## src/rtl/nmed_sweep_engine.sv

```systemverilog
// nmed_sweep_engine: sweeps all operand pairs into external multipliers and accumulates error-distance statistics.
module nmed_sweep_engine #(
    parameter int W        = 8,
    parameter int PIPE_LAT = 0,
    parameter int SIGNED   = 1
) (
    input  logic           i_clk,
    input  logic           i_rst,
    input  logic           i_start,
    output logic           o_busy,
    output logic           o_done,
    output logic [W-1:0]   o_x,
    output logic [W-1:0]   o_y,
    input  logic [2*W-1:0] i_prod_approx,
    input  logic [2*W-1:0] i_prod_exact,
    output logic [4*W:0]   o_sum_ed,
    output logic [2*W:0]   o_max_ed,
    output logic [2*W:0]   o_max_exact,
    output logic [2*W:0]   o_err_count,
    output logic [2*W:0]   o_sample_count
);
    localparam int PW = 2 * W;
    localparam int SW = 4 * W + 1;
    localparam logic [1:0] S_IDLE  = 2'd0;
    localparam logic [1:0] S_SWEEP = 2'd1;
    localparam logic [1:0] S_DRAIN = 2'd2;
    localparam logic [1:0] S_DONE  = 2'd3;

    logic [1:0]    state_q, state_d;
    logic [PW-1:0] k_q, k_d;
    logic [SW-1:0] sum_q, sum_d;
    logic [PW:0]   max_ed_q, max_ed_d, max_ex_q, max_ex_d, err_q, err_d, smp_q, smp_d;
    logic [PW:0]   ext_a, ext_e, diff, ed, abs_e;
    logic          start_ok, sweeping, draining, valid;

    assign sweeping = state_q == S_SWEEP;
    assign draining = state_q == S_DRAIN;
    assign start_ok = i_start && (state_q == S_IDLE || state_q == S_DONE);

    // A tag entering with each swept pair marks when its products arrive.
    generate
        if (PIPE_LAT == 0) begin : g_comb
            assign valid = sweeping;
        end else begin : g_pipe
            logic [PIPE_LAT-1:0] tag_q;
            always_ff @(posedge i_clk) begin
                if (i_rst) tag_q <= '0;
                else       tag_q <= PIPE_LAT'({tag_q, sweeping});
            end
            assign valid = tag_q[PIPE_LAT-1];
        end
    endgenerate

    assign ext_a = SIGNED != 0 ? {i_prod_approx[PW-1], i_prod_approx} : {1'b0, i_prod_approx};
    assign ext_e = SIGNED != 0 ? {i_prod_exact[PW-1], i_prod_exact} : {1'b0, i_prod_exact};
    assign diff  = ext_a - ext_e;
    assign ed    = diff[PW] ? -diff : diff;
    assign abs_e = ext_e[PW] ? -ext_e : ext_e;

    always_comb begin
        state_d  = state_q;
        k_d      = (sweeping || draining) ? k_q + PW'(1) : k_q;
        sum_d    = sum_q;
        max_ed_d = max_ed_q;
        max_ex_d = max_ex_q;
        err_d    = err_q;
        smp_d    = smp_q;
        if (start_ok) begin
            state_d  = S_SWEEP;
            k_d      = '0;
            sum_d    = '0;
            max_ed_d = '0;
            max_ex_d = '0;
            err_d    = '0;
            smp_d    = '0;
        end else begin
            // k wraps to 0 on leaving SWEEP, so it doubles as the drain counter.
            if (sweeping && &k_q) state_d = PIPE_LAT > 0 ? S_DRAIN : S_DONE;
            else if (draining && k_q == PW'(PIPE_LAT - 1)) state_d = S_DONE;
            if (valid) begin
                sum_d    = sum_q + SW'(ed);
                max_ed_d = ed > max_ed_q ? ed : max_ed_q;
                max_ex_d = abs_e > max_ex_q ? abs_e : max_ex_q;
                err_d    = err_q + {{PW{1'b0}}, |ed};
                smp_d    = smp_q + (PW+1)'(1);
            end
        end
    end

    always_ff @(posedge i_clk) begin
        if (i_rst) begin
            state_q  <= S_IDLE;
            k_q      <= '0;
            sum_q    <= '0;
            max_ed_q <= '0;
            max_ex_q <= '0;
            err_q    <= '0;
            smp_q    <= '0;
        end else begin
            state_q  <= state_d;
            k_q      <= k_d;
            sum_q    <= sum_d;
            max_ed_q <= max_ed_d;
            max_ex_q <= max_ex_d;
            err_q    <= err_d;
            smp_q    <= smp_d;
        end
    end

    assign o_busy         = sweeping || draining;
    assign o_done         = state_q == S_DONE;
    assign o_x            = sweeping ? k_q[PW-1:W] : '0;
    assign o_y            = sweeping ? k_q[W-1:0] : '0;
    assign o_sum_ed       = sum_q;
    assign o_max_ed       = max_ed_q;
    assign o_max_exact    = max_ex_q;
    assign o_err_count    = err_q;
    assign o_sample_count = smp_q;
endmodule

```

## config.mk

```make
export PLATFORM = ihp-sg13g2
export DESIGN_NAME = nmed_sweep_engine
export DESIGN_NICKNAME = d
export VERILOG_FILES = /design/src/rtl/nmed_sweep_engine.sv
export SDC_FILE = /design/constraint.sdc
export NUM_CORES = 1
export LEC_CHECK = 0
export BUFFER_PORTS_ARGS = -buffer_cell sg13g2_buf_2
export CORE_MARGIN = 35
export CORE_UTILIZATION = 55
export DETAILED_ROUTE_END_ITERATION = 8
export HOLD_SLACK_MARGIN = 0.06
export PLACE_DENSITY = 0.77
export SYNTH_ARGS = -nofsm -noshare
export SYNTH_HDL_FRONTEND = slang
export SYNTH_SLANG_ARGS = --single-unit
```

## constraint.sdc

```tcl
create_clock -name i_clk -period 5.1 [get_ports i_clk]
set_input_delay 1.02 -clock i_clk [delete_from_list [all_inputs] [get_ports i_clk]]
set_output_delay 1.02 -clock i_clk [all_outputs]
set_load 0.005 [all_outputs]
```

## ihp-sg13g2_excerpts/config.mk

```make
# Excerpt of ihp-sg13g2/config.mk
# A value set with ?= is a default, which the design's own settings replace.
export DONT_USE_CELLS += \
sg13g2_lgcp_1 \
sg13g2_sighold \
sg13g2_slgcp_1 \
sg13g2_dfrbp_2
export MIN_ROUTING_LAYER    ?= Metal2
export MAX_ROUTING_LAYER    ?= Metal5
```

## ihp-sg13g2_excerpts/tech.lef

```lef
# Excerpt of ihp-sg13g2/lef/sg13g2_tech.lef
LAYER Metal2
  TYPE ROUTING ;
  DIRECTION VERTICAL ;
  PITCH 0.48 ;
  WIDTH 0.20 ;
END Metal2
LAYER Metal3
  TYPE ROUTING ;
  DIRECTION HORIZONTAL ;
  PITCH 0.42 ;
  WIDTH 0.20 ;
END Metal3
LAYER Metal4
  TYPE ROUTING ;
  DIRECTION VERTICAL ;
  PITCH 0.48 ;
  WIDTH 0.20 ;
END Metal4
LAYER Metal5
  TYPE ROUTING ;
  DIRECTION HORIZONTAL ;
  PITCH 0.42 ;
  WIDTH 0.20 ;
END Metal5
# Excerpt of ihp-sg13g2/lef/sg13g2_stdcell.lef
SITE CoreSite
  CLASS CORE ;
  SIZE 0.48 BY 3.78 ;
END CoreSite
```

## ihp-sg13g2_excerpts/setRC.tcl

```tcl
# Excerpt of ihp-sg13g2/setRC.tcl
# Resistance in kohm and capacitance in pF, per um of wire. Final timing uses extracted values instead.
set_layer_rc -layer Metal2 -resistance 2.53519E-03 -capacitance 1.69121E-04
set_layer_rc -layer Metal3 -resistance 1.54329E-03 -capacitance 1.82832E-04
set_layer_rc -layer Metal4 -resistance 6.31424E-04 -capacitance 1.66454E-04
set_layer_rc -layer Metal5 -resistance 6.84051E-04 -capacitance 8.57431E-05
set_wire_rc -signal -resistance 2.07259E-03 -capacitance 1.73072E-04
set_wire_rc -clock -resistance 2.48603E-03 -capacitance 1.44812E-04
```

## ihp-sg13g2_excerpts/cells.lib

```liberty
/* Excerpt of the cell library that the flow read, with its values unchanged. Cells: for some kinds
   of gate, the type with the most total area after synthesis of the first run. Some cells of the
   worst setup path after synthesis of the first run are included. Delay tables are given for some
   arcs of that path, cut to the rows and columns near its slews and loads. Of an arc's conditions,
   only those that set its delay on the path are kept. Other cells, attributes and tables are
   omitted. */
/* ihp-sg13g2/lib/sg13g2_stdcell_typ_1p20V_25C.lib */
library (sg13g2_stdcell_typ_1p20V_25C) {
  delay_model : table_lookup;
  capacitive_load_unit (1,pf);
  leakage_power_unit : "1pW";
  time_unit : "1ns";
  voltage_unit : "1V";
  nom_temperature : 25;
  nom_voltage : 1.2;
  operating_conditions (sg13g2_stdcell_typ_1p20V_25C) {
    process : 1;
    temperature : 25;
    voltage : 1.2;
  }
  lu_table_template (TIMING_DELAY_7x7ds1) {
    variable_1 : input_net_transition;
    variable_2 : total_output_net_capacitance;
  }
  cell (sg13g2_a21o_2) {
    area : 14.5152;
    pin (X) {
      direction : "output";
      function : "((A1*A2)+B1)";
      max_capacitance : 0.6;
      timing () {
        related_pin : "B1";
        timing_sense : positive_unate;
        timing_type : combinational;
        when : "(A1 * !A2)";
        cell_rise (TIMING_DELAY_7x7ds1) {
          index_1 ("0.0186, 0.0966, 0.174");
          index_2 ("0.001, 0.0468");
          values ( \
            "0.0559497, 0.12724", \
            "0.0929691, 0.166065", \
            "0.116477, 0.192599" \
          );
        }
      }
    }
    pin (A1) {
      direction : "input";
      capacitance : 0.00289873;
    }
    pin (A2) {
      direction : "input";
      capacitance : 0.00289238;
    }
    pin (B1) {
      direction : "input";
      capacitance : 0.00274853;
    }
  }
  cell (sg13g2_and4_1) {
    area : 14.5152;
    pin (X) {
      direction : "output";
      function : "(A*B*C*D)";
      max_capacitance : 0.3;
      timing () {
        related_pin : "B";
        timing_sense : positive_unate;
        timing_type : combinational;
        cell_rise (TIMING_DELAY_7x7ds1) {
          index_1 ("0.0186, 0.0966, 0.174");
          index_2 ("0.001, 0.0234");
          values ( \
            "0.127583, 0.210797", \
            "0.157046, 0.240545", \
            "0.18056, 0.26552" \
          );
        }
      }
    }
    pin (A) {
      direction : "input";
      capacitance : 0.00236977;
    }
    pin (B) {
      direction : "input";
      capacitance : 0.00249579;
    }
    pin (C) {
      direction : "input";
      capacitance : 0.00249119;
    }
    pin (D) {
      direction : "input";
      capacitance : 0.00249915;
    }
  }
  cell (sg13g2_buf_4) {
    area : 14.5152;
    pin (X) {
      direction : "output";
      function : "A";
      max_capacitance : 1.2;
      timing () {
        related_pin : "A";
        timing_sense : positive_unate;
        timing_type : combinational;
        cell_fall (TIMING_DELAY_7x7ds1) {
          index_1 ("0.0186, 0.0966");
          index_2 ("0.001, 0.0936");
          values ( \
            "0.0624446, 0.126646", \
            "0.0998451, 0.165055" \
          );
        }
      }
    }
    pin (A) {
      direction : "input";
      capacitance : 0.00370215;
    }
  }
  cell (sg13g2_dfrbpq_1) {
    area : 48.9888;
    cell_leakage_power : 510.516;
    pin (Q) {
      direction : "output";
      function : "IQ";
      max_capacitance : 0.3;
    }
    pin (CLK) {
      direction : "input";
      capacitance : 0.00276968;
    }
    pin (D) {
      direction : "input";
      capacitance : 0.00141962;
    }
    pin (RESET_B) {
      direction : "input";
      capacitance : 0.00508666;
    }
    ff (IQ,IQN) {
      clear : "RESET_B'";
      clocked_on : "CLK";
      next_state : "D";
    }
  }
  cell (sg13g2_nand2_1) {
    area : 7.2576;
    cell_leakage_power : 81.2456;
    pin (Y) {
      direction : "output";
      function : "!(A*B)";
      max_capacitance : 0.3;
    }
    pin (A) {
      direction : "input";
      capacitance : 0.00288593;
    }
    pin (B) {
      direction : "input";
      capacitance : 0.00297812;
    }
  }
  cell (sg13g2_nand3_1) {
    area : 9.072;
    pin (Y) {
      direction : "output";
      function : "!(A*B*C)";
      max_capacitance : 0.3;
      timing () {
        related_pin : "B";
        timing_sense : negative_unate;
        timing_type : combinational;
        cell_fall (TIMING_DELAY_7x7ds1) {
          index_1 ("0.0186, 0.0966, 0.174");
          index_2 ("0.001, 0.0234");
          values ( \
            "0.0533148, 0.188643", \
            "0.0793009, 0.223065", \
            "0.0964369, 0.254611" \
          );
        }
      }
    }
    pin (A) {
      direction : "input";
      capacitance : 0.00287977;
    }
    pin (B) {
      direction : "input";
      capacitance : 0.00300949;
    }
    pin (C) {
      direction : "input";
      capacitance : 0.00297917;
    }
  }
  cell (sg13g2_nor2_1) {
    area : 7.2576;
    cell_leakage_power : 82.9235;
    pin (Y) {
      direction : "output";
      function : "!(A+B)";
      max_capacitance : 0.3;
    }
    pin (A) {
      direction : "input";
      capacitance : 0.00304068;
    }
    pin (B) {
      direction : "input";
      capacitance : 0.00291906;
    }
  }
  cell (sg13g2_nor2b_2) {
    area : 12.7008;
    pin (Y) {
      direction : "output";
      function : "!(A+!B_N)";
      max_capacitance : 0.6;
      timing () {
        related_pin : "B_N";
        timing_sense : positive_unate;
        timing_type : combinational;
        cell_rise (TIMING_DELAY_7x7ds1) {
          index_1 ("0.0186, 0.0966");
          index_2 ("0.001, 0.0468");
          values ( \
            "0.0785573, 0.213982", \
            "0.116584, 0.252127" \
          );
        }
      }
    }
    pin (A) {
      direction : "input";
      capacitance : 0.00567165;
    }
    pin (B_N) {
      direction : "input";
      capacitance : 0.00268047;
    }
  }
  cell (sg13g2_o21ai_1) {
    area : 9.072;
    cell_leakage_power : 126.64;
    pin (Y) {
      direction : "output";
      function : "!((A1+A2)*B1)";
      max_capacitance : 0.3;
      timing () {
        related_pin : "A2";
        timing_sense : negative_unate;
        timing_type : combinational;
        cell_rise (TIMING_DELAY_7x7ds1) {
          index_1 ("0.0186, 0.0966");
          index_2 ("0.001, 0.0234");
          values ( \
            "0.0584838, 0.216364", \
            "0.0878974, 0.251992" \
          );
        }
      }
    }
    pin (A1) {
      direction : "input";
      capacitance : 0.00337155;
    }
    pin (A2) {
      direction : "input";
      capacitance : 0.0033406;
    }
    pin (B1) {
      direction : "input";
      capacitance : 0.00320963;
    }
  }
  cell (sg13g2_or4_1) {
    area : 14.5152;
    pin (X) {
      direction : "output";
      function : "(A+B+C+D)";
      max_capacitance : 0.3;
      timing () {
        related_pin : "C";
        timing_sense : positive_unate;
        timing_type : combinational;
        cell_fall (TIMING_DELAY_7x7ds1) {
          index_1 ("0.0186, 0.0966, 0.174");
          index_2 ("0.001, 0.0234");
          values ( \
            "0.166238, 0.252877", \
            "0.191865, 0.279143", \
            "0.213231, 0.301363" \
          );
        }
      }
    }
    pin (A) {
      direction : "input";
      capacitance : 0.00258785;
    }
    pin (B) {
      direction : "input";
      capacitance : 0.00249715;
    }
    pin (C) {
      direction : "input";
      capacitance : 0.00246439;
    }
    pin (D) {
      direction : "input";
      capacitance : 0.00238229;
    }
  }
  cell (sg13g2_xnor2_1) {
    area : 14.5152;
    cell_leakage_power : 194.767;
    pin (Y) {
      direction : "output";
      function : "!(A^B)";
      max_capacitance : 0.3;
    }
    pin (A) {
      direction : "input";
      capacitance : 0.00562179;
    }
    pin (B) {
      direction : "input";
      capacitance : 0.00508831;
    }
  }
}
```

== Yosys cells after proc, flatten, opt, wreduce, memory -nomap -nowiden ==
Cells that the tools add are included.

* Shift-type cells: 0
* Equality and inequality tests: 4
* Bitwise gates (word level): 0
* Reductions and logical operators: 13
* Order comparisons: 2
* Multipliers: 0
* Mux-type cells: 7
* Divide/modulo/power cells: 0
* Add/subtract/negate cells: 7

{| class="wikitable"
|+ Operators by type and width
! cell !! number
|-
| greater-than comparator 17 bit || 2
|-
| 2-to-1 mux 17 bit || 2
|-
| negator 17 bit || 2
|-
| adder 33 x 17 -> 33 bit || 1
|-
| adder 17 x 1 -> 17 bit || 1
|-
| adder 17 x 1 -> 17 bit, second input constant || 1
|-
| OR reduction 17 bit || 1
|-
| subtractor 16 x 16 -> 17 bit || 1
|-
| adder 16 x 1 -> 16 bit, second input constant || 1
|-
| equality test 16 bit, second input constant || 1
|-
| 2-to-1 mux 8 bit || 2
|-
| AND reduction 16 bit || 1
|-
| equality test 2 bit, second input constant || 2
|-
| 2-to-1 mux 2 bit || 2
|-
| AND reduction 2 bit || 2
|-
| logical AND 1 bit || 3
|-
| nonzero test 3 bit || 1
|-
| equality test 2 x 1 -> 1 bit, second input constant || 1
|-
| zero test 2 bit || 1
|-
| logical OR 1 bit || 2
|-
| nonzero test 2 bit || 1
|-
| OR reduction 2 bit || 1
|-
| 2-to-1 mux 1 bit || 1
|}

* RAM bits: 0
* Flip-flop bits (word level): 119
* ROM bits: 0
* Latch bits: 0
* Memories kept: 0
* Logic and storage cells: 41
* Output and inout bits: 119

== Depth between registers and ports, before layout ==
Gate-level depths: netlist of the first run.

* Depth in word-level cells: 5
* Depth in mapped cells: 27
* Depth with buffers taken out: 17

== Least setup slack after synthesis of the first run ==
OpenSTA, ideal clock, no wires.

* Path kind: in2reg
* From: input port i_prod_exact[0]
* To: register sum_q[32] (netlist: o_sum_ed[32])
* Setup time: 127 ps
* Stages: 25
* Arrival time: 3,785 ps
* Buffers on the path: 8
* Data required time: 4,973 ps
* Setup slack: 1,189 ps
* Cells stage by stage: buf_8 nor2b_2 a221oi_1 buf_4 or2_1 buf_2 a21o_1 buf_2 o21ai_1 buf_2 and4_1 buf_8 xor2_1 nor2_1 or4_1 o21ai_1 a221oi_1 a221oi_1 buf_2 a21o_2 nand3_1 buf_4 nor4_2 nand3b_1 o21ai_1

* Longest elaborated chain between the ends: 4

{| class="wikitable"
|+ RTL lines
! item !! RTL line !! source
|-
| start: declaration || 15 || <nowiki>input logic [2*W-1:0] i_prod_exact,</nowiki>
|-
| subtractor 16 x 16 -> 17 bit * || 56 || <nowiki>assign diff = ext_a - ext_e;</nowiki>
|-
| negator 17 bit || 57 || <nowiki>assign ed = diff[PW] ? -diff : diff;</nowiki>
|-
| 2-to-1 mux 17 bit * || 57 ||
|-
| adder 33 x 17 -> 33 bit * || 81 || <nowiki>sum_d = sum_q + SW'(ed);</nowiki>
|-
| end signal: assignment || 102 || <nowiki>sum_q <= sum_d;</nowiki>
|-
| end: declaration || 31 || <nowiki>logic [SW-1:0] sum_q, sum_d;</nowiki>
|}

Every way passes the cells marked *; elsewhere a longest branch is shown, timed or not.
A chain may end at the register's enable or synchronous reset.

== Final worst setup path of the first run ==
* From: input port i_prod_exact[0]
* To: register max_ed_q[4] (netlist: o_max_ed[4])

* Longest elaborated chain between the ends: 5

{| class="wikitable"
|+ RTL lines
! item !! RTL line !! source
|-
| subtractor 16 x 16 -> 17 bit * || 56 ||
|-
| negator 17 bit || 57 ||
|-
| 2-to-1 mux 17 bit * || 57 ||
|-
| greater-than comparator 17 bit || 82 || <nowiki>max_ed_d = ed > max_ed_q ? ed : max_ed_q;</nowiki>
|-
| AND reduction 2 bit (no source line) || n/a ||
|-
| end signal: assignment || 103 || <nowiki>max_ed_q <= max_ed_d;</nowiki>
|-
| end: declaration || 32 || <nowiki>logic [PW:0] max_ed_q, max_ed_d, max_ex_q, max_ex_d, err_q, err_d, smp_q, smp_d;</nowiki>
|}

Marks and branches as above.

== The excerpt's cells in the synthesized netlist of the first run ==
{| class="wikitable"
|+ Instances and area
! cell !! number !! total area (um2)
|-
| dfrbpq_1 || 117 || 5,731.7
|-
| xnor2_1 || 109 || 1,582.2
|-
| nor2_1 || 195 || 1,415.2
|-
| o21ai_1 || 79 || 716.7
|-
| nand2_1 || 86 || 624.2
|-
| nand3_1 || 47 || 426.4
|-
| buf_4 || 8 || 116.1
|-
| or4_1 || 7 || 101.6
|-
| and4_1 || 6 || 87.1
|-
| a21o_2 || 1 || 14.5
|-
| nor2b_2 || 1 || 12.7
|-
| other types (26) || 586 || 5,979.5
|-
| all cells || 1,242 || 16,807.8
|}

== Cell delays on the worst setup path before layout of the first run ==
OpenSTA, ideal clock, no wires.

* Path kind: in2reg
* Input arrival: 1.0200 ns

{| class="wikitable"
|+ Arcs
! cell !! timing arc !! transitions !! input transition (ns) !! load capacitance (pF) !! arc delay (ns) !! arrival at the output (ns)
|-
| buf_8 || A to X || rise to rise || 0.0000 || 0.0224 || 0.0552 || 1.0752
|-
| nor2b_2 || B_N to Y || rise to rise || 0.0238 || 0.0151 || 0.1228 || 1.1980
|-
| a221oi_1 || B2 to Y || rise to fall || 0.0802 || 0.0036 || 0.0851 || 1.2831
|-
| buf_4 || A to X || fall to fall || 0.0686 || 0.0228 || 0.1017 || 1.3848
|-
| or2_1 || B to X || fall to fall || 0.0337 || 0.0026 || 0.0968 || 1.4816
|-
| buf_2 || A to X || fall to fall || 0.0271 || 0.0144 || 0.0831 || 1.5647
|-
| a21o_1 || A1 to X || fall to fall || 0.0354 || 0.0026 || 0.1030 || 1.6676
|-
| buf_2 || A to X || fall to fall || 0.0266 || 0.0250 || 0.0970 || 1.7647
|-
| o21ai_1 || A1 to Y || fall to rise || 0.0506 || 0.0027 || 0.0903 || 1.8550
|-
| buf_2 || A to X || rise to rise || 0.0775 || 0.0202 || 0.1140 || 1.9690
|-
| and4_1 || B to X || rise to rise || 0.0540 || 0.0087 || 0.1696 || 2.1386
|-
| buf_8 || A to X || rise to rise || 0.0623 || 0.0220 || 0.0853 || 2.2239
|-
| xor2_1 || A to X || rise to rise || 0.0265 || 0.0112 || 0.1367 || 2.3607
|-
| nor2_1 || B to Y || rise to fall || 0.1275 || 0.0087 || 0.0773 || 2.4380
|-
| or4_1 || C to X || fall to fall || 0.0541 || 0.0032 || 0.1863 || 2.6242
|-
| o21ai_1 || A2 to Y || fall to rise || 0.0426 || 0.0142 || 0.1619 || 2.7862
|-
| a221oi_1 || A1 to Y || rise to fall || 0.1755 || 0.0089 || 0.1546 || 2.9408
|-
| a221oi_1 || A2 to Y || fall to rise || 0.1231 || 0.0027 || 0.1709 || 3.1117
|-
| buf_2 || A to X || rise to rise || 0.1061 || 0.0149 || 0.1182 || 3.2299
|-
| a21o_2 || B1 to X || rise to rise || 0.0452 || 0.0062 || 0.0768 || 3.3067
|-
| nand3_1 || B to Y || rise to fall || 0.0316 || 0.0036 || 0.0732 || 3.3799
|-
| buf_4 || A to X || fall to fall || 0.0613 || 0.0348 || 0.1066 || 3.4864
|-
| nor4_2 || A to Y || fall to rise || 0.0421 || 0.0066 || 0.1524 || 3.6388
|-
| nand3b_1 || C to Y || rise to fall || 0.1253 || 0.0031 || 0.1052 || 3.7440
|-
| o21ai_1 || B1 to Y || fall to rise || 0.0608 || 0.0014 || 0.0407 || 3.7846
|}

* Arrival time: 3.7846 ns
* Data required time: 4.9732 ns
* Setup slack: 1.1886 ns

==> impl_metrics.env, run 1 <==
export IMPL_whs_path_depth=2
export IMPL_grt_pass1_vias=8835
export IMPL_metal3_usage_pct=13.4
export IMPL_avgSynthCellArea_um2=13.5
export IMPL_rows=45
export IMPL_drtAntennaViolNets=0
export IMPL_coreArea_um2=29700
export IMPL_gp_congestion=0.535
export IMPL_use_metal4_pct=0
export IMPL_status="finished with violations"
export IMPL_cp_start_kind="input pin"
export IMPL_yosysSeqAreaShare_pct=34.1
export IMPL_clockBufferDepth=3
export IMPL_drt_iter0_markers=434
export IMPL_clock_sinks=117
export IMPL_cp_end_kind="register"
export IMPL_cp_slowest_stage_delay_ns=0.47
export IMPL_numPortBuffers=151
export IMPL_nNetsFinal=1559
export IMPL_timing_rr_start="o_sum_ed[0]"
export IMPL_cts_tree="done"
export IMPL_drc=0
export IMPL_cp_arrival_ns=4.81
export IMPL_area_growth_pct=20.1
export IMPL_stdcell_area_um2=20200
export IMPL_irDropWorstVdd_uv=2880
export IMPL_critical_path_startpoint="i_prod_exact[0]"
export IMPL_p_per_area_nw_per_um2=157
export IMPL_die_h_um=245
export IMPL_fin_tns_setup_ns=0
export IMPL_drv_fanout=1
export IMPL_setup_viol=0
export IMPL_worstPathMaxFanout=8
export IMPL_crit_chain="buf_2 > nor2b_2 > a221oi_1 > o21ai_1 > nand3_1 > o21ai_1 > nand4_1 > a221oi_1 > and4_1 > nand4_1 > nand2_1 > xnor2_1 > nand2b_1 > nand3_1 > a21o_1 > nand4_1 > buf_1 > mux2_1"
export IMPL_post_route_util_pct=67.9
export IMPL_grt_max_degree=17
export IMPL_grt_usage_pct=7.90
export IMPL_finalCritPeriodShare_pct=89.5
export IMPL_cts_root_buf="buf_8"
export IMPL_grt_busiest_layer="Metal2"
export IMPL_synth_area_leaders="dfrbpq_1 (34%), xnor2_1 (9.4%), nor2_1 (8.4%)"
export IMPL_cpMostUsedCell="nand4_1"
export IMPL_grt_pass1_wl_mm=57.0
export IMPL_synth_top_cell_by_area="dfrbpq_1"
export IMPL_ys_ff_latch=117
export IMPL_dp_hpwl_mm=29.4
export IMPL_slew_limit_headroom_pct=77.7
export IMPL_tightest_slew_ns=0.559
export IMPL_slew_violations=0
export IMPL_final_common_cell="nor2_1"
export IMPL_grt_overflow=0
export IMPL_synth_distinct_cells=37
export IMPL_ios=154
export IMPL_syn_cell_area_um2=16800
export IMPL_wl_per_cell_um=23.7
export IMPL_dr_pass1_iters=5
export IMPL_synth_cells=1242
export IMPL_holdCritPathClass="reg2reg"
export IMPL_hold_buffers=0
export IMPL_p_leak_nw=698
export IMPL_cts_max_level=5
export IMPL_rr_endpoint="o_sum_ed[29]"
export IMPL_clock_latency_ns=0.37
export IMPL_diodes=0
export IMPL_antenna_found_initial=0
export IMPL_r2r_cells=15
export IMPL_ys_warn_count=1
export IMPL_worstPathRequired_ns=5.34
export IMPL_period_needed_ns=4.56
export IMPL_die_area_um2=59900
export IMPL_finalClockSkew_ns=0.0107
export IMPL_dieWidth_um=245
export IMPL_drive_above_1_share_pct=14.1
export IMPL_rsz0062_at_grt="no"
export IMPL_taps=0
export IMPL_dpl_cell_area_um2=18600
export IMPL_drv_cap=0
export IMPL_initial_core_util_pct=56.6
export IMPL_drt_total_wl_mm=36.4
export IMPL_crit_type="in2reg"
export IMPL_vias=8741
export IMPL_placed_cells=1473
export IMPL_cp_slowest_cell="nand4_1"
export IMPL_clk_transition_reported_paths_ns=0.02
export IMPL_via_per_inst=5.70
export IMPL_final_cell_mix="nor2_1 (195), buf_2 (151), dfrbpq_1 (117), tiehi (117), xnor2_1 (109)"
export IMPL_final_cells=1533
export IMPL_failed_checks="fanout limit"
export IMPL_yosys_area_top_type_share_pct=34.1
export IMPL_endpoint="o_max_ed[4]"
export IMPL_cts_setup_buffers=0
export IMPL_fmax_mhz=219
export IMPL_metal2_usage_pct=18.7
export IMPL_hp_start="o_sum_ed[32]"
export IMPL_numCtsBuffers=49
export IMPL_finalHoldViolations=0
export IMPL_cts_resized=0
export IMPL_r2r_slack_ns=2.21
-- layout make-up --
| cell class | instances | area [um2] |
|---|---|---|
| timing repair buffer | 207 | 1780 |
| inverter | 72 | 392 |
| fill | 1545 | 9530 |
| sequential | 117 | 5730 |
| clock buffer | 49 | 1500 |
| multi-input combinational | 958 | 9860 |
| tie | 119 | 864 |
| clock inverter | 11 | 59.9 |
-- critical path: cells and delay by family --
kind / cells / cell delay, ns
XOR/XNOR: 1 / 0.31
AND/OR/NAND/NOR: 9 / 1.80
AO/OA/AOI/OAI: 5 / 1.13
buffers and inverters: 2 / 0.36
multiplexers: 1 / 0.18
-- registers in the layout, indices dropped and copies added (netlist names) --
register / count
k_q: 16
o_err_count: 17
o_max_ed: 16
o_max_exact: 16
o_sample_count: 17
o_sum_ed: 33
state_q: 2
-- power by group --
group / internal [W] / switching, W / total, W
combinational: 0.000218 / 0.000317 / 0.000535
sequential: 0.00129 / 0.0000270 / 0.00132
clock: 0.000934 / 0.000377 / 0.00131
-- how the worst min path moves through the flow --
stage,slack [ns],end
after CTS,0.32,o_sum_ed[32]
after floorplan,0.29,o_max_ed[15]
after detailed placement,0.31,o_sum_ed[32]
final,0.31,o_sum_ed[32]
after global placement,0.30,o_sum_ed[32]
after global routing,0.34,o_max_ed[15]
-- metal layers --
| layer | up-vias | routed length, um |
|---|---|---|
| Metal1 | 4699 | - |
| Metal2 | 3871 | 18600 |
| Metal3 | 169 | 16900 |
| Metal4 | 2 | 868 |
| Metal5 | - | 5 |
-- kinds of logic after synthesis --
| logic type | count (synthesis) | synth area share, % |
|---|---|---|
| buffers and inverters | 165 | 7.14 |
| DFF | 117 | 34.1 |
| other | 2 | 0.0864 |
| muxes | 25 | 2.70 |
| AOI/OAI and AO/OA | 189 | 11.7 |
| and+or+nand+nor | 597 | 31.6 |
| xor gates and xnor gates | 147 | 12.7 |
-- through the flow --
stage | hold WS [ns] | worst slack (ns) | power, W
after detailed placement | 0.310 | 0.229 | 0.00186
final | 0.313 | 0.536 | 0.00316
after floorplan | 0.287 | 1.19 | 0.00174
after CTS | 0.317 | 0.605 | 0.00318
after global placement | 0.295 | 0.291 | 0.00184
after global routing | 0.337 | 0.138 | 0.00330
-- cell usage after synthesis, drive strengths merged --
master	count
dfrbpq	117
tiehi	1
buf	93
a21oi	45
tielo	1
nor2	195
and2	51
or4	7
nor3	51
xor2	38
nand3	47
mux2	25
inv	72
a221oi	28
or3	9
nor4	12
and4	6
and3	14
nand2	86
nand4	30
o21ai	79
xnor2	109
or2	19
nor2b	26
nand2b	31
a21o	17
nand3b	13
a22oi	20
(Power assumes the default switching activity.)
==> inputs of run 2 (changes only) <==
Settings changed: ABC_AREA set to 1, CORE_ASPECT_RATIO set to 1.1, PLACE_DENSITY 0.77 to 0.79.
==> impl_metrics.env, run 2 <==
export IMPL_fin_tns_setup_ns=0
export IMPL_cp_arrival_ns=4.44
export IMPL_synth_cells=1068
export IMPL_drt_iter0_markers=379
export IMPL_p_per_area_nw_per_um2=173
export IMPL_dp_hpwl_mm=25.1
export IMPL_clock_sinks=117
export IMPL_cp_end_kind="register"
export IMPL_vias=7410
export IMPL_ys_warn_count=1
export IMPL_cts_setup_buffers=0
export IMPL_rsz0062_at_grt="no"
export IMPL_synth_commonest_cells="nor2_1 (199), nand2_1 (158), inv_1 (155)"
export IMPL_die_h_um=235
export IMPL_dr_pass1_iters=5
export IMPL_r2r_slack_ns=2.50
export IMPL_worstPathMaxFanout=6
export IMPL_largest_reg_flops=33
export IMPL_total_power_w=0.00302
export IMPL_coreArea_um2=24400
export IMPL_drc=0
export IMPL_cts_tree="done"
export IMPL_cp_slowest_stage_delay_ns=0.19
export IMPL_final_cell_mix="nor2_1 (199), inv_1 (166), nand2_1 (158)"
export IMPL_rows=43
export IMPL_cp_slowest_cell="xnor2_1"
export IMPL_irDropWorstVdd_uv=4680
export IMPL_cts_root_buf="buf_8"
export IMPL_cp_start_kind="input pin"
export IMPL_yosysSeqAreaShare_pct=41.9
export IMPL_hold_path_endpoint="o_sample_count[16]"
export IMPL_crit_type="in2reg"
export IMPL_fmax_mhz=238
export IMPL_synth_top_cell_by_area="dfrbpq_1"
export IMPL_synth_area_leaders="dfrbpq_1 (42%), nor2_1 (11%), nand2_1 (8.4%)"
export IMPL_finalCritPeriodShare_pct=82.3
export IMPL_grt_usage_pct=7.78
export IMPL_clockBufferDepth=3
export IMPL_numCtsBuffers=49
export IMPL_clock_latency_ns=0.37
export IMPL_failed_checks="fanout limit"
export IMPL_p_leak_nw=533
export IMPL_holdCritPathClass="reg2reg"
export IMPL_wl_metal2_mm=16.2
export IMPL_ys_flop_type="dfrbpq_1"
export IMPL_cpMostUsedCell="nand2_2"
export IMPL_hold_buffers=0
export IMPL_fin_ws_ns=0.904
export IMPL_grt_overflow=0
export IMPL_worstPathRequired_ns=5.35
export IMPL_gp_congestion=0.558
export IMPL_clk_transition_reported_paths_ns=0.02
export IMPL_drtAntennaViolNets=0
export IMPL_finalHoldViolations=0
export IMPL_tightest_slew_ns=0.321
export IMPL_slew_violations=0
export IMPL_nNetsFinal=1429
export IMPL_pre_cts_slack_ns=0.583
export IMPL_drv_fanout=1
export IMPL_antenna_found_initial=0
export IMPL_area_growth_pct=27.6
export IMPL_dieWidth_um=220
export IMPL_die_area_um2=51900
export IMPL_rr_endpoint="o_sample_count[16]"
export IMPL_yosysMostFrequentCell="nor2_1"
export IMPL_status="finished with violations"
export IMPL_whs_path_depth=1
export IMPL_synth_distinct_cells=35
export IMPL_diodes=0
export IMPL_avgSynthCellArea_um2=12.8
export IMPL_cts_resized=0
export IMPL_ys_ff_latch=117
export IMPL_numPortBuffers=151
export IMPL_period_needed_ns=4.20
export IMPL_finalClockSkew_ns=0.00583
export IMPL_via_per_inst=5.28
export IMPL_grt_pass1_wl_mm=46.5
export IMPL_drt_total_wl_mm=30.4
export IMPL_grt_pass1_vias=7236
export IMPL_grt_max_degree=17
export IMPL_taps=0
export IMPL_stdcell_area_um2=17400
export IMPL_yosys_area_top_type_share_pct=41.9
export IMPL_syn_cell_area_um2=13700
export IMPL_hp_start="o_sample_count[16]"
export IMPL_slew_limit_headroom_pct=87.2
export IMPL_r2r_cells=34
export IMPL_dpl_cell_area_um2=15900
export IMPL_timing_rr_start="state_q[0]"
export IMPL_initial_core_util_pct=56.0
export IMPL_setup_viol=0
export IMPL_ios=154
export IMPL_final_common_cell="nor2_1"
export IMPL_cts_max_level=5
export IMPL_wl_metal3_mm=13.1
export IMPL_wl_metal4_mm=1.15
export IMPL_wl_per_cell_um=21.7
export IMPL_drive_above_1_share_pct=17.3
export IMPL_drv_cap=0
==> run 2: kinds of logic (layout without fill, tap and decap cells) <==
family                    after synthesis  after routing  share of synthesized area [%]
AOI/OAI and AO/OA                     145            145                           10.0
and+or+nand+nor                       551            551                           32.7
buffers and inverters                 191            409                           8.61
xor gates and xnor gates               62             62                           6.58
DFF                                   117            117                           41.9
other                                   2            119                          0.106
==> run 2: per-stage QoR <==
step / instances / hold WS, ns / utilization [%]
after floorplan: 1185 / 0.271 / -
after global placement: 1343 / 0.275 / 65.0
after detailed placement: 1343 / 0.285 / 65.0
after CTS: 1403 / 0.291 / 71.5
after global routing: 1403 / 0.306 / 71.5
final: 1403 / 0.287 / 71.5
==> run 2: worst max-delay path: cells and delay by family <==
family	cells	cell delay [ns]
AND/OR/NAND/NOR	36	2.65
buffers and inverters	5	0.45
XOR/XNOR	1	0.19
AO/OA/AOI/OAI	1	0.12
==> run 2: worst max-delay path by stage <==
stage | from | end | depth (start not counted)
final | i_prod_exact[0] | o_sum_ed[24] | 43
after global routing | i_prod_exact[0] | o_sum_ed[24] | 43
after CTS | i_prod_exact[0] | o_sum_ed[24] | 43
after detailed placement | i_prod_exact[0] | o_sum_ed[24] | 43
after global placement | i_prod_exact[0] | o_sum_ed[30] | 42
after floorplan | i_prod_exact[0] | o_err_count[16] | 35
==> run 2: cell type report <==
type	instances	area [um2]
Clock buffer	49	1500
Timing Repair Buffer	187	1630
Sequential cell	117	5730
Multi-Input combinational cell	758	6750
Inverter	162	909
Tie cell	119	864
Fill cell	1239	6970
Clock inverter	11	59.9
==> run 2: report_power, final <==
| group | internal [W] | switching, W |
|---|---|---|
| sequential | 0.00129 | 0.0000179 |
| clock | 0.000934 | 0.000364 |
| combinational | 0.000154 | 0.000262 |
| total | 0.00237 | 0.000645 |
==> run 2: layer usage <==
metal	part of all wire, %	up-vias	global-route usage (%)
Metal1	-	4009	-
Metal2	53	3202	19.7
Metal3	43	199	12.1
Metal4	3.8	0	0.0839
Metal5	0	-	0
==> inputs of run 3 (changes only) <==
Settings changed: ABC_AREA 1 to 0, CORE_UTILIZATION 55 to 54.
Clock period 5.1 ns to 3.75 ns, I/O delays scaled along.
==> impl_metrics.env, run 3 (same netlist as run 1, synthesis figures left out) <==
export IMPL_clk_transition_reported_paths_ns=0.03
export IMPL_cts_max_level=5
export IMPL_drt_iter0_markers=541
export IMPL_wl_metal3_mm=16.4
export IMPL_crit_type="in2reg"
export IMPL_diodes=0
export IMPL_cts_resized=0
export IMPL_worstPathRequired_ns=3.99
export IMPL_wl_metal4_mm=1.22
export IMPL_holdCritPathClass="reg2reg"
export IMPL_cts_tree="done"
export IMPL_dp_hpwl_mm=31.5
export IMPL_die_h_um=255
export IMPL_grt_usage_pct=8.27
export IMPL_worstPathMaxFanout=5
export IMPL_grt_max_degree=17
export IMPL_internal_power_w=0.00337
export IMPL_slew_violations=0
export IMPL_largest_reg_flops=33
export IMPL_finalClockSkew_ns=0.0176
export IMPL_initial_core_util_pct=55.1
export IMPL_drc=0
export IMPL_pwr_share_comb_pct=18.3
export IMPL_cp_end_kind="register"
export IMPL_placed_cells=1581
export IMPL_drtAntennaViolNets=0
export IMPL_cp_start_kind="input pin"
export IMPL_p_sw_w=0.00103
export IMPL_grt_pass1_vias=9006
export IMPL_seqPwrFrac_pct=40.7
export IMPL_grt_overflow=0
export IMPL_grt_pass1_wl_mm=59.7
export IMPL_gp_congestion=0.530
export IMPL_irDropWorstVdd_uv=7390
export IMPL_antenna_found_initial=0
export IMPL_drv_cap=0
export IMPL_via_per_inst=5.60
export IMPL_regArea_um2=5730
export IMPL_fmax_mhz=282
export IMPL_clock_sinks=117
export IMPL_final_cell_mix="nor2_1 (195), buf_2 (165), buf_1 (147)"
export IMPL_failed_checks="fanout limit"
export IMPL_clockBufferDepth=3
export IMPL_drive_above_1_share_pct=14.4
export IMPL_die_area_um2=60800
export IMPL_nNetsFinal=1671
export IMPL_vias=9215
export IMPL_p_leak_nw=702
export IMPL_drv_fanout=1
export IMPL_dr_pass1_iters=4
export IMPL_dieWidth_um=238
export IMPL_coreArea_um2=30500
export IMPL_ios=154
export IMPL_taps=0
export IMPL_clock_latency_ns=0.37
export IMPL_setup_viol=0
export IMPL_multiInputGateArea_um2=9860
export IMPL_p_per_area_nw_per_um2=209
export IMPL_wl_metal2_mm=21.3
export IMPL_numPortBuffers=151
export IMPL_tightest_slew_ns=0.485
export IMPL_rows=48
export IMPL_final_cells=1645
export IMPL_status="finished with violations"
export IMPL_cp_arrival_ns=3.79
export IMPL_switching_share_pct=23.4
export IMPL_hold_buffers=0
export IMPL_r2r_slack_ns=1.39
export IMPL_final_common_cell="nor2_1"
export IMPL_top_layer="Metal5"
export IMPL_slew_limit_headroom_pct=80.7
export IMPL_cts_root_buf="buf_8"
export IMPL_drt_total_wl_mm=38.9
export IMPL_clkPwrFrac_pct=41.0
export IMPL_numCtsBuffers=49
export IMPL_wl_per_cell_um=23.7
export IMPL_total_power_w=0.00440
export IMPL_n_fill_cell=1573
export IMPL_finalHoldViolations=0
export IMPL_post_route_util_pct=69.2
export IMPL_finalCritPeriodShare_pct=94.5
export IMPL_area_growth_pct=25.5
export IMPL_fin_hold_ws_ns=0.305
export IMPL_period_needed_ns=3.54
run 3: cell types whose count changed in the layout (fill, tap and decap cells not counted), moves of 18 or more:
cell / before / now
nand4_1: 9 / 30
or2_1: 1 / 19
o21ai_1: 49 / 79
and2_1: 3 / 51
a221oi_1: 5 / 28
buf_1: 36 / 147
xor2_1: 19 / 38
nand2_2: 23 / 0
xnor2_1: 43 / 109
a21oi_1: 81 / 44
nand2_1: 158 / 86
mux2_1: 0 / 25
inv_1: 166 / 83
run 3: layer usage:
layer   vias to the layer above  track usage (%)
Metal1                     4939                -
Metal2                     4050             21.3
Metal3                      224             12.7
Metal4                        2           0.0776
Metal5                        -                0
run 3: critical path, cell delays in order:
cell	delay, ns
buf_2	0.06
buf_1	0.07
nor2b_1	0.12
a221oi_1	0.12
o21ai_1	0.19
nand4_1	0.18
o21ai_1	0.22
buf_1	0.12
nand4_1	0.17
xnor2_1	0.26
a21oi_1	0.14
a221oi_1	0.19
o21ai_1	0.12
a221oi_1	0.21
a221oi_1	0.13
buf_2	0.12
buf_1	0.09
o21ai_1	0.11
a21oi_1	0.09
xnor2_1	0.12
or4_1	0.17
o21ai_1	0.04
run 3: power by group through the flow:
stage | clock network, W | registers (W) | logic [W]
CTS | 0.00182 | 0.00179 | 0.000796
global route | 0.00190 | 0.00180 | 0.000890
finish | 0.00180 | 0.00179 | 0.000805
floorplan | 0 | 0.00179 | 0.000569
detailed placement | 0 | 0.00181 | 0.000790
global placement | 0 | 0.00180 | 0.000771
run 3: what timing repair did:
item / 4_1_cts / 5_1_grt
hold endpoints to repair: 0 / 0
setup endpoints to repair: 0 / 33
setup buffers: 0 / 4
run 3: final timing paths:
| path | start | end | cells past startpoint |
|---|---|---|---|
| setup / recovery | i_prod_exact[1] | o_sum_ed[15] | 22 |
| hold reg to reg | o_sum_ed[32] | o_sum_ed[32] | 2 |
| setup reg to reg | o_sum_ed[0] | o_sum_ed[32] | 17 |
| hold / removal | o_sum_ed[32] | o_sum_ed[32] | 2 |
run 3: metrics by stage:
step	TNS [ns]	instance area (um2)	setup WS (ns)
after floorplan	0	17700	0.109
after global placement	-1.29	19500	-0.0873
after detailed placement	-5.65	19500	-0.205
after CTS	0	21100	0.151
after global routing	-0.0566	21100	-0.0272
final	0	21100	0.205
run 3: area by class of cell:
class	instances	share of cell area, %
clock buffers	49	7.13
clock inverters	11	0.284
inverters	72	1.86
multi-input cells	958	46.8
flip-flops and latches	117	27.2
tie cells	119	4.10
repair buffers	319	12.7
